[src/rtl/fir_tap_scheduler_if.sv]
// fir_tap_scheduler_if
// Handshake/control bundle between the FIR tap scheduler and its neighbours
// (input FIFO, coefficient port, multiplier + accumulator datapath).
//   master : the scheduler (drives addresses/enables, reads FIFO/coef/ready)
//   slave  : the FIFO/datapath side
interface fir_tap_scheduler_if #(
  parameter int ADDR_W = 3
);
  logic              PushCoef;
  logic              fifo_empty;
  logic              out_ready;
  logic              fifoPullOut;
  logic              sample_wr_en;
  logic              sample_zero;
  logic [ADDR_W-1:0] sample_wr_addr;
  logic [ADDR_W-1:0] sample_rd_addr;
  logic              coef_wr_en;
  logic [ADDR_W-1:0] coef_wr_addr;
  logic [ADDR_W-1:0] coef_rd_addr;
  logic [1:0]        multiplier_mux_sel;
  logic              acc_clear;
  logic              partialProductAccumulate_valid;
  logic              finalAccumulateRounding_en;
  logic              busy;
  logic              coef_loaded;
  logic              coef_drop;

  modport master (
    input  PushCoef, fifo_empty, out_ready,
    output fifoPullOut, sample_wr_en, sample_zero, sample_wr_addr, sample_rd_addr,
           coef_wr_en, coef_wr_addr, coef_rd_addr, multiplier_mux_sel, acc_clear,
           partialProductAccumulate_valid, finalAccumulateRounding_en, busy,
           coef_loaded, coef_drop
  );

  modport slave (
    output PushCoef, fifo_empty, out_ready,
    input  fifoPullOut, sample_wr_en, sample_zero, sample_wr_addr, sample_rd_addr,
           coef_wr_en, coef_wr_addr, coef_rd_addr, multiplier_mux_sel, acc_clear,
           partialProductAccumulate_valid, finalAccumulateRounding_en, busy,
           coef_loaded, coef_drop
  );
endinterface

[src/rtl/fir_tap_scheduler.sv]
// fir_tap_scheduler
// Time-multiplexes one shared multiplier over all FIR taps per input sample.
// After reset it zero-fills the delay line, accepts coefficients while idle,
// pulls a sample from the FIFO, walks NTAPS x MUL_PASSES partial products,
// then holds the rounding enable until downstream accepts the result.
// Ports:
//   clk   : clock, rising edge
//   reset : synchronous, active-high; all outputs forced to 0 while high
//   bus   : fir_tap_scheduler_if.master (FIFO/coef inputs, datapath controls)
module fir_tap_scheduler #(
  parameter int NTAPS      = 8,
  parameter int ADDR_W     = 3,
  parameter int MUL_PASSES = 4
) (
  input  logic                  clk,
  input  logic                  reset,
  fir_tap_scheduler_if.master   bus
);
  typedef enum logic [2:0] {INIT, IDLE, PULL, MUL, ROUND} state_t;

  localparam logic [ADDR_W-1:0] LAST_TAP  = ADDR_W'(NTAPS - 1);
  localparam logic [1:0]        LAST_PASS = 2'(MUL_PASSES - 1);

  state_t            state, state_nx;
  logic [ADDR_W-1:0] head, k, init_cnt, cptr;
  logic [1:0]        p;
  logic              coef_loaded;

  // Coefficients may only be written while no sample is in flight.
  logic coef_open, coef_acc, in_flight, take_sample;
  assign coef_open   = (state == INIT) || (state == IDLE);
  assign in_flight   = (state == PULL) || (state == MUL) || (state == ROUND);
  assign coef_acc    = bus.PushCoef && coef_open;
  // Uses the registered flag, so the write that completes the set cannot
  // also trigger a pull in the same cycle.
  assign take_sample = coef_loaded && !bus.fifo_empty;

  always_comb begin
    state_nx = state;
    case (state)
      INIT:    if (init_cnt == LAST_TAP) state_nx = IDLE;
      IDLE:    if (take_sample) state_nx = PULL;
      PULL:    state_nx = MUL;
      MUL:     if (k == LAST_TAP && p == LAST_PASS) state_nx = ROUND;
      ROUND:   if (bus.out_ready) state_nx = take_sample ? PULL : IDLE;
      default: state_nx = INIT;
    endcase
  end

  always_ff @(posedge clk) begin
    if (reset) begin
      state       <= INIT;
      head        <= '0;
      k           <= '0;
      p           <= '0;
      init_cnt    <= '0;
      cptr        <= '0;
      coef_loaded <= 1'b0;
    end else begin
      state <= state_nx;
      case (state)
        INIT: init_cnt <= init_cnt + 1'b1;
        PULL: begin
          k <= '0;
          p <= '0;
        end
        MUL: begin
          if (p == LAST_PASS) begin
            p <= '0;
            k <= k + 1'b1;
          end else begin
            p <= p + 1'b1;
          end
        end
        ROUND: if (bus.out_ready) head <= head + 1'b1;  // NTAPS is a power of two
        default: ;
      endcase
      if (coef_acc) begin
        cptr <= cptr + 1'b1;
        if (cptr == LAST_TAP) coef_loaded <= 1'b1;
      end
    end
  end

  always_comb begin
    bus.fifoPullOut                    = 1'b0;
    bus.sample_wr_en                   = 1'b0;
    bus.sample_zero                    = 1'b0;
    bus.sample_wr_addr                 = '0;
    bus.sample_rd_addr                 = '0;
    bus.coef_wr_en                     = 1'b0;
    bus.coef_wr_addr                   = '0;
    bus.coef_rd_addr                   = '0;
    bus.multiplier_mux_sel             = '0;
    bus.acc_clear                      = 1'b0;
    bus.partialProductAccumulate_valid = 1'b0;
    bus.finalAccumulateRounding_en     = 1'b0;
    bus.busy                           = 1'b0;
    bus.coef_loaded                    = 1'b0;
    bus.coef_drop                      = 1'b0;
    if (!reset) begin
      bus.busy         = in_flight;
      bus.coef_loaded  = coef_loaded;
      bus.coef_wr_addr = cptr;
      bus.coef_wr_en   = coef_acc;
      bus.coef_drop    = bus.PushCoef && in_flight;
      case (state)
        INIT: begin
          bus.sample_wr_en   = 1'b1;
          bus.sample_zero    = 1'b1;
          bus.sample_wr_addr = init_cnt;
        end
        PULL: begin
          bus.fifoPullOut    = 1'b1;
          bus.sample_wr_en   = 1'b1;
          bus.sample_wr_addr = head;
          bus.acc_clear      = 1'b1;
        end
        MUL: begin
          bus.partialProductAccumulate_valid = 1'b1;
          bus.multiplier_mux_sel             = p;
          bus.coef_rd_addr                   = k;
          bus.sample_rd_addr                 = head - k;  // wraps mod NTAPS
        end
        ROUND: bus.finalAccumulateRounding_en = 1'b1;
        default: ;
      endcase
    end
  end
endmodule

[src/flat_wrapper.sv]
// flat-port wrapper written by rule: the top's interface ports become plain ports
module fir_tap_scheduler_flat 
#(
  parameter int NTAPS      = 8,
  parameter int ADDR_W     = 3,
  parameter int MUL_PASSES = 4
)
  (clk, reset, bus_PushCoef, bus_fifo_empty, bus_out_ready, bus_fifoPullOut, bus_sample_wr_en, bus_sample_zero, bus_sample_wr_addr, bus_sample_rd_addr, bus_coef_wr_en, bus_coef_wr_addr, bus_coef_rd_addr, bus_multiplier_mux_sel, bus_acc_clear, bus_partialProductAccumulate_valid, bus_finalAccumulateRounding_en, bus_busy, bus_coef_loaded, bus_coef_drop);
  fir_tap_scheduler_if #(.ADDR_W(ADDR_W)) bus_i ();
  input  logic clk;
  input  logic reset;
  input wire logic [$bits(bus_i.PushCoef)-1:0] bus_PushCoef;
  input wire logic [$bits(bus_i.fifo_empty)-1:0] bus_fifo_empty;
  input wire logic [$bits(bus_i.out_ready)-1:0] bus_out_ready;
  output wire logic [$bits(bus_i.fifoPullOut)-1:0] bus_fifoPullOut;
  output wire logic [$bits(bus_i.sample_wr_en)-1:0] bus_sample_wr_en;
  output wire logic [$bits(bus_i.sample_zero)-1:0] bus_sample_zero;
  output wire logic [$bits(bus_i.sample_wr_addr)-1:0] bus_sample_wr_addr;
  output wire logic [$bits(bus_i.sample_rd_addr)-1:0] bus_sample_rd_addr;
  output wire logic [$bits(bus_i.coef_wr_en)-1:0] bus_coef_wr_en;
  output wire logic [$bits(bus_i.coef_wr_addr)-1:0] bus_coef_wr_addr;
  output wire logic [$bits(bus_i.coef_rd_addr)-1:0] bus_coef_rd_addr;
  output wire logic [$bits(bus_i.multiplier_mux_sel)-1:0] bus_multiplier_mux_sel;
  output wire logic [$bits(bus_i.acc_clear)-1:0] bus_acc_clear;
  output wire logic [$bits(bus_i.partialProductAccumulate_valid)-1:0] bus_partialProductAccumulate_valid;
  output wire logic [$bits(bus_i.finalAccumulateRounding_en)-1:0] bus_finalAccumulateRounding_en;
  output wire logic [$bits(bus_i.busy)-1:0] bus_busy;
  output wire logic [$bits(bus_i.coef_loaded)-1:0] bus_coef_loaded;
  output wire logic [$bits(bus_i.coef_drop)-1:0] bus_coef_drop;
  assign bus_i.PushCoef = bus_PushCoef;
  assign bus_i.fifo_empty = bus_fifo_empty;
  assign bus_i.out_ready = bus_out_ready;
  assign bus_fifoPullOut = bus_i.fifoPullOut;
  assign bus_sample_wr_en = bus_i.sample_wr_en;
  assign bus_sample_zero = bus_i.sample_zero;
  assign bus_sample_wr_addr = bus_i.sample_wr_addr;
  assign bus_sample_rd_addr = bus_i.sample_rd_addr;
  assign bus_coef_wr_en = bus_i.coef_wr_en;
  assign bus_coef_wr_addr = bus_i.coef_wr_addr;
  assign bus_coef_rd_addr = bus_i.coef_rd_addr;
  assign bus_multiplier_mux_sel = bus_i.multiplier_mux_sel;
  assign bus_acc_clear = bus_i.acc_clear;
  assign bus_partialProductAccumulate_valid = bus_i.partialProductAccumulate_valid;
  assign bus_finalAccumulateRounding_en = bus_i.finalAccumulateRounding_en;
  assign bus_busy = bus_i.busy;
  assign bus_coef_loaded = bus_i.coef_loaded;
  assign bus_coef_drop = bus_i.coef_drop;
  fir_tap_scheduler #(.NTAPS(NTAPS), .ADDR_W(ADDR_W), .MUL_PASSES(MUL_PASSES)) u_core (.clk(clk), .reset(reset), .bus(bus_i));
endmodule
[config.mk]
export PLATFORM = ihp-sg13g2
export DESIGN_NAME = fir_tap_scheduler_flat
export DESIGN_NICKNAME = d
export VERILOG_FILES = /design/src/rtl/fir_tap_scheduler_if.sv /design/src/rtl/fir_tap_scheduler.sv /design/src/flat_wrapper.sv
export SDC_FILE = /design/constraint.sdc
export NUM_CORES = 1
export LEC_CHECK = 0
export BUFFER_PORTS_ARGS = -buffer_cell sg13g2_buf_1
export CORE_UTILIZATION = 55
export DETAILED_ROUTE_END_ITERATION = 16
export MAX_ROUTING_LAYER = Metal4
export PLACE_DENSITY = 0.91
export SYNTH_ARGS = -nofsm -noshare
export SYNTH_HDL_FRONTEND = slang
export SYNTH_SLANG_ARGS = --single-unit
export TNS_END_PERCENT = 20
[constraint.sdc]
create_clock -name clk -period 2.1 [get_ports clk]
set_clock_uncertainty 0.05 [all_clocks]
set_input_delay 0.315 -clock clk [delete_from_list [all_inputs] [get_ports clk]]
set_output_delay 0.315 -clock clk [all_outputs]
set_load 0.05 [all_outputs]
-- Word-level counts from Yosys, hierarchy flattened
Cells that the tools add are included.
- register bits after elaboration: 18
- logic and storage cells: 74
- ROM bits: 0
- output and inout bits: 24
- input bits: 5
- latch bits: 0
- memories: 0
- memory bits (writable): 0
- add/sub/neg operators: 6
- muxes and demuxes: 33
- bitwise logic cells: 0
- reductions and logical operators: 15
- shift operators: 0
- div/mod/pow operators: 0
- multipliers: 0
- magnitude comparators: 0
- eq/ne operators: 13
- operators by type and width (cell ; count):
    3-bit two-way mux ; 11
    3-bit one-hot mux with 5 select lines ; 1
    1-bit two-way mux ; 14
    3-bit by 1-bit adder with 3-bit output (second input constant) ; 4
    3-bit equality test (second input constant) ; 4
    3-bit one-hot mux with 2 select lines ; 2
    2-bit two-way mux ; 4
    2-bit inequality test (second input constant) ; 4
    3-bit by 2-bit equality test with 1-bit output (second input constant) ; 2
    2-bit AND reduction ; 3
    1-bit logical AND ; 4
    2-bit one-hot mux with 2 select lines ; 1
    4-bit AND reduction ; 1
    3-bit by 1-bit equality test with 1-bit output (second input constant) ; 1
    3-bit zero test ; 1
    1-bit logical OR ; 3
    3-bit subtractor ; 1
    2-bit by 1-bit adder with 2-bit output (second input constant) ; 1
    2-bit equality test (second input constant) ; 1
    2-bit by 1-bit inequality test with 1-bit output (second input constant) ; 1
    2-bit nonzero test ; 1
    2-bit OR reduction ; 1
    1-bit zero test ; 1

-- Longest topological paths before layout
Gate-level depths: netlist of the first run.
- depth after elaboration: 5
- gate-level depth with buffers: 6
- gate-level depth less buffers: 4

-- Worst setup path after synthesis of the first run
OpenSTA, ideal clock, no wires.
- path kind: register -> output
- start: register u_core.state[1]
- end: output bus_fifoPullOut
- arrival: 1.322 ns
- stages on the path, launching flop included: 6
- buffers on the path: 3
- data required time: 1.735 ns
- slack: 0.413 ns
- path through: dfrbpq_1 -> buf_16 -> nand2b_1 -> buf_2 -> nor3_1 -> buf_1
- longest elaborated chain between the ends: 3
- ends and longest elaborated chain (what ; RTL line ; text):
    from (decl) ; fir_tap_scheduler.sv:24 ; state_t state, state_nx;
    from (signal assigned) ; fir_tap_scheduler.sv:60 ; state <= state_nx;
    3-bit by 2-bit equality test with 1-bit output ; - ;
    1-bit two-way mux (2 in series) ; - ;
    to (decl) ; flat_wrapper.sv:15 ; output wire logic [$bits(bus_i.fifoPullOut)-1:0] bus_fifoPullOut;
No other way between the ends.

-- Worst setup path after layout of the first run
- start: register u_core.state[0]
- end: output bus_multiplier_mux_sel[0]
- longest elaborated chain between the ends: 3
- ends and longest elaborated chain (what ; RTL line ; text):
    3-bit by 2-bit equality test with 1-bit output ; fir_tap_scheduler.sv:107 ; case (state)
    2-bit two-way mux ; fir_tap_scheduler.sv:107 ;
    2-bit two-way mux ; fir_tap_scheduler.sv:101 ; if (!reset) begin
    to (decl) ; flat_wrapper.sv:23 ; output wire logic [$bits(bus_i.multiplier_mux_sel)-1:0] bus_multiplier_mux_sel;
No other way between the ends.

==> summary.txt, run 1 <==
Yosys
  – Ys flop type: dfrbpq_1
  – Post-synth top area share: 0.398
  – Mean Syn Cell Area: 14.9 µm²
  – Yosys cell types: 31
  – Cell area after synthesis: 2220 µm²
  – FF+latch count, synth: 18
  – Synth Warn #: 1
  – Leading area contributor after synthesis: dfrbpq_1
  – Top cells by instance count after synthesis: nor2_1, dfrbpq_1, a21oi_1
  – Mapped Cells: 149
  – Cell with the most instances after synthesis: nor2_1
  – Sequential cell area fraction in the yosys report: 0.398
  – Top cells by area, synth: dfrbpq_1, nor2_1, a21oi_1, buf_16, xnor2_1

Detailed routing
  – Remaining DRCs: 0
  – DR WL Metal3: 1610 µm
  – Final wirelength: 4060 µm
  – DRT Pass-1 Iters: 4
  – Drt wl/cell: 20.3 µm
  – WL Metal4: 190 µm
  – Vias per cell: 5.56
  – DRT iter0 DRCs: 148
  – DR vias: 1111
  – Post-route ant nets: 0
  – DRT Metal2 WL: 2260 µm

Worst setup path
  – Cell count of the worst reg-to-reg path: 6
  – Required @ worst endpoint: 1.74 ns
  – Reg2reg start: u_core.state[1]$_SDFFE_PP0P_
  – Worst reg2reg setup slack: 0.80 ns
  – CP max FO: 7
  – Crit path launch: u_core.state[0]$_SDFFE_PP0P_
  – Worst R2R End: u_core.k[0]$_SDFFE_PP0P_
  – Startpoint Class: register
  – Worst setup EP type: output pin
  – Critical Path AT: 1.25 ns
  – Kind of critical path: reg -> out

Floorplanning
  – Die area: 9700 µm²
  – Die H: 98.5 µm
  – Core Area: 3800 µm²
  – # rows: 16
  – Tapcell count: 0
  – Die X: 98.5 µm
  – Ports: 29
  – Initial Utilization: 0.583

Pwr
  – Logic pwr share: 0.080
  – Power Internal: 0.540 mW
  – Switching power: 0.113 mW
  – Power Dens Cells: 263 nW/µm²
  – Clock network power share: 0.188
  – Flop pwr share: 0.732
  – Worst VDD drop: 3430 µV
  – Switching share of total power: 0.173
  – Lkg Pwr: 91.3 nW

Hold path
  – HP Start: u_core.head[2]$_SDFFE_PP0P_
  – Hold path cells: 2
  – Hold Path Sink: u_core.head[2]$_SDFFE_PP0P_
  – Hold Crit Class: reg -> reg

Clock tree
  – CTS buffer count: 5
  – # resized after CTS: 0
  – CTS Sinks: 18
  – Hold_buf cts: 0
  – Postcts setup bufs: 0
  – Clk Latency, worst-skew pair: 0.19 ns
  – Root Driver: buf_2
  – CTS Buffer Depth: 2
  – H-tree Lvls: 2
  – CTS tree: done
  – Clock transition at path regs: 0.05 ns

Final layout
  – Fin nets: 205
  – Fillers: 196
  – Ant. Diodes: 0
  – Multi-input logic area: 1110 µm²
  – Area added between synthesis and finish: 12.3%
  – Share of cells above drive strength 1: 0.0450
  – Sequential cell area: 882 µm²

Timing
  – Hold Vio Cnt, Final: 0
  – Crit share post-route: 0.767
  – Relative slew margins: 0.904
  – Fin worst setup slack: 0.489 ns
  – Tmin final: 1.61 ns
  – Max Freq: 621 MHz
  – RSZ-0062 raised after global routing: no
  – Final setup fails: 0
  – Actual transition at the worst max-transition pin: 0.240 ns
  – Pins over their fanout limit: 0
  – Final Max Slew Viols: 0
  – Total Neg Setup Slack: 0 ns

Global routing
  – Vias in the first global route: 1061
  – Initial antenna violation count: 0
  – Largest net degree at the start of global routing: 9
  – First-pass GRT wire length: 6650 µm
  – Total global routing overflow: 0
  – Overall Global Routing Usage: 0.0903

Placement
  – DPL Wire Length: 3360 µm
  – Gp weighted congestion: 0.692
  – Pre-CTS setup slack: 0.644 ns
  – Port Buffers: 28

Run status
  – Status: finished, final reports clean

Flow run
  – Reported max-cap violation count: 0
## state kept, by name, summed over array words and instances, names as in the netlist
| register | cells |
|---|---|
| u_core.head | 3 |
| u_core.k | 3 |
| u_core.p | 2 |
| u_core.state | 3 |
| u_core.init_cnt | 3 |
| u_core.cptr | 3 |
| u_core.coef_loaded | 1 |
## layout make-up
type / count / share of cell area
clock buffers: 5 / 0.0182
clock inverters: 2 / 0.00438
inverters: 8 / 0.0182
multi-input cells: 113 / 0.447
flip-flops and latches: 18 / 0.354
tie cells: 18 / 0.0525
repair buffers: 36 / 0.105
## power groups by stage
| stage | Combinational, mW | Sequential, mW | Clock (mW) |
|---|---|---|---|
| 3_5_place_dp | 0.0516 | 0.485 | 0 |
| 3_3_place_gp | 0.0497 | 0.485 | 0 |
| 5_1_grt | 0.0572 | 0.478 | 0.144 |
| 6_report | 0.0520 | 0.478 | 0.123 |
| 4_1_cts | 0.0518 | 0.478 | 0.128 |
| 2_1_floorplan | 0.0414 | 0.484 | 0 |
## routing by layer
metal | share of wire | up-vias | GRT usage
Metal5 | 0 | - | -
Metal3 | 0.40 | 28 | 0.0863
Metal4 | 0.047 | 0 | 0.00156
Metal1 | - | 590 | -
Metal2 | 0.56 | 493 | 0.185
## stage by stage
step | instances | utilization | power [mW] | hold WS [ns] | area [µm²]
after global placement | 193 | 0.639 | 0.535 | 0.283 | 2430
final | 200 | 0.654 | 0.653 | 0.303 | 2490
after floorplan | 166 | - | 0.525 | 0.257 | 2340
after global routing | 200 | 0.654 | 0.679 | 0.306 | 2490
after detailed placement | 193 | 0.639 | 0.537 | 0.290 | 2430
after CTS | 200 | 0.654 | 0.658 | 0.299 | 2490
## critical path, stage by stage, from the launching register on
cell      delay (ns)
dfrbpq_1        0.26
nand3b_1        0.22
or2_1           0.22
inv_2           0.06
and2_1          0.09
buf_1           0.20
## placed cells by master, fill, tap and decap left out, drive strengths merged, types with 4 or more instances in the layout
cell     n
dfrbpq  18
tiehi   18
xnor2    6
nand2   10
nand2b   6
buf     41
or2      5
nor3     7
nand3    4
nor2b    6
a21oi   13
nor2    22
and2     8
xor2     5
inv     10
o21ai    5
## how the worst max path moves through the flow
| stage | to | slack, ns | cells past startpoint |
|---|---|---|---|
| 2_1_floorplan | bus_fifoPullOut | 0.41 | 5 |
| 3_3_place_gp | bus_multiplier_mux_sel[0] | 0.69 | 6 |
| 3_5_place_dp | bus_multiplier_mux_sel[0] | 0.64 | 6 |
| 4_1_cts | bus_multiplier_mux_sel[0] | 0.48 | 5 |
| 5_1_grt | bus_coef_rd_addr[2] | 0.35 | 5 |
| 6_report | bus_multiplier_mux_sel[0] | 0.49 | 5 |
## cell families (layout without fill, tap and decap cells)
group	count (synthesis)	after routing	share of synthesized area
multiplexers	3	3	0.0246
AND/OR/NAND/NOR	75	75	0.296
flip-flops	18	18	0.398
XOR/XNOR	11	11	0.0721
AO/OA/AOI/OAI	24	24	0.110
buffers and inverters	17	51	0.0966
other	1	18	0.00328
Power figures use the tool's default switching activity.
==> run 2: changes to the inputs <==
clock period = 1.5 ns   (was 2.1 ns; I/O delays follow)
==> summary.txt, run 2 (synthesis results as in run 1) <==
Run status
  – Status: finished, final reports clean

Placement
  – Placed Instances: 196
  – Port Buffers: 28
  – DPL Wire Length: 3490 µm
  – Gp weighted congestion: 0.703

Worst setup path
  – Crit path cell chain: buf_1, nand2_1, a21oi_1, and2_1, buf_2
  – Worst setup EP type: output pin
  – Reg2reg start: u_core.state[1]$_SDFFE_PP0P_
  – Cell count of the worst reg-to-reg path: 5
  – Slowest library cell on the worst path: dfrbpq_1
  – Crit-path max cell delay: 0.26 ns
  – Kind of critical path: reg -> out
  – Worst reg2reg setup slack: 0.33 ns
  – Startpoint Class: register
  – Critical Path AT: 1.12 ns
  – CP max FO: 8
  – Worst R2R End: u_core.k[2]$_SDFFE_PP0P_
  – Required @ worst endpoint: 1.22 ns

Clock tree
  – Clock transition at path regs: 0.06 ns
  – Root Driver: buf_2
  – H-tree Lvls: 2
  – Postcts setup bufs: 0
  – CTS Sinks: 18
  – Clk Latency, worst-skew pair: 0.20 ns
  – Hold_buf cts: 0
  – CTS tree: done
  – CTS Buffer Depth: 2
  – CTS buffer count: 5

Pwr
  – Lkg Pwr: 86.8 nW
  – Overall Power: 0.939 mW
  – Logic pwr share: 0.089
  – Switching share of total power: 0.186
  – Power Dens Cells: 356 nW/µm²
  – Power Internal: 0.764 mW
  – Flop pwr share: 0.712
  – Clock network power share: 0.199
  – Worst VDD drop: 4770 µV
  – Switching power: 0.175 mW

Final layout
  – Final core utilization: 0.693
  – Most frequent cells in the layout: buf_1, nor2_1, dfrbpq_1, tiehi, a21oi_1
  – Area added between synthesis and finish: 19.0%
  – Layout Cells excl Fill: 203
  – Commonest non-fill, non-tap cell in the layout: buf_1
  – Fin nets: 208
  – Ant. Diodes: 0
  – Share of cells above drive strength 1: 0.113

Hold path
  – Hold Crit Class: in -> reg
  – Hold path cells: 4
  – Hold Path Sink: u_core.state[1]$_SDFFE_PP0P_
  – HP Start: bus_fifo_empty

Floorplanning
  – Tapcell count: 0
  – Die area: 9700 µm²
  – Initial Utilization: 0.583
  – Die X: 98.5 µm
  – # rows: 16
  – Die H: 98.5 µm
  – Ports: 29
  – Core Area: 3800 µm²

Detailed routing
  – Vias per cell: 5.65
  – DRT Pass-1 Iters: 4
  – DR vias: 1146
  – Drt wl/cell: 21.3 µm
  – Remaining DRCs: 0
  – Final wirelength: 4320 µm
  – Post-route ant nets: 0
  – DRT iter0 DRCs: 108

Timing
  – Actual transition at the worst max-transition pin: 0.231 ns
  – Pins over their fanout limit: 0
  – Max Freq: 715 MHz
  – Crit share post-route: 0.932
  – Tmin final: 1.40 ns
  – Relative slew margins: 0.908
  – Final Max Slew Viols: 0
  – Hold Slack: 0.232 ns
  – RSZ-0062 raised after global routing: yes
  – Hold Vio Cnt, Final: 0
  – Final setup fails: 0

Global routing
  – Largest net degree at the start of global routing: 9
  – Total global routing overflow: 0
  – Initial antenna violation count: 0
  – Vias in the first global route: 1154
  – Overall Global Routing Usage: 0.0975
  – First-pass GRT wire length: 7170 µm

Flow run
  – Reported max-cap violation count: 0
[run 2: changes by cell type in the layout (fill, tap and decap cells not counted)]
cell,delta
buf_1,-8
buf_8,+6
nor3_2,+2
buf_2,+5
nand2b_1,-1
nand2b_2,+1
nor3_1,-2
[run 2: through the flow]
stage          setup TNS (ns)  setup WS, ns  cell area [µm²]
3_3_place_gp                0         0.308             2560
2_1_floorplan               0      0.000832             2350
4_1_cts                     0        0.0278             2620
3_5_place_dp                0         0.233             2560
6_report                    0         0.102             2640
5_1_grt               -0.0243       -0.0243             2640
[run 2: power by group through the flow]
| stage | combinational [mW] | sequential [mW] | clock, mW |
|---|---|---|---|
| 5_1_grt | 0.0910 | 0.668 | 0.214 |
| 3_5_place_dp | 0.0816 | 0.680 | 0 |
| 3_3_place_gp | 0.0793 | 0.679 | 0 |
| 2_1_floorplan | 0.0582 | 0.677 | 0 |
| 6_report | 0.0834 | 0.669 | 0.187 |
| 4_1_cts | 0.0825 | 0.668 | 0.190 |
[run 2: repair_timing]
action,in CTS,in global routing
resized for setup,1,5
pin swaps,0,0
endpoints found under the setup margin,1,4
gates cloned,0,0
[run 2: area by class of cell]
cell class / count / area, µm²
clock buffers: 5 / 45.4
clock inverters: 2 / 10.9
fillers: 189 / 1170
inverters: 8 / 45.4
multi-input cells: 113 / 1130
flip-flops and latches: 18 / 882
tie cells: 18 / 131
repair buffers: 39 / 390
[run 2: worst max-delay path, delay by kind of cell (launching register included)]
kind | cells | cell delay (ns)
buffers and inverters | 2 | 0.33
flip-flops | 1 | 0.26
AND/OR/NAND/NOR | 2 | 0.22
AO/OA/AOI/OAI | 1 | 0.12
[run 2: how the worst max path moves through the flow]
stage	startpoint	endpoint	slack, ns	cells past startpoint
after floorplan	u_core.state[0]$_SDFFE_PP0P_	bus_sample_wr_addr[0]	0.0008	3
final	u_core.state[2]$_SDFFE_PP0P_	bus_coef_drop	0.10	5
after global placement	u_core.state[1]$_SDFFE_PP0P_	bus_sample_zero	0.31	4
after global routing	u_core.state[2]$_SDFFE_PP0P_	bus_coef_drop	-0.02	5
after CTS	u_core.head[0]$_SDFFE_PP0P_	bus_sample_rd_addr[2]	0.03	5
after detailed placement	u_core.state[1]$_SDFFE_PP0P_	bus_sample_zero	0.23	4
[run 2: layer usage]
metal   vias to the layer above  wire, µm  GRT usage
Metal1                      594         -          -
Metal2                      499      2290      0.192
Metal3                       53      1740     0.0951
Metal4                        0       287    0.00622
Metal5                        -         0          -
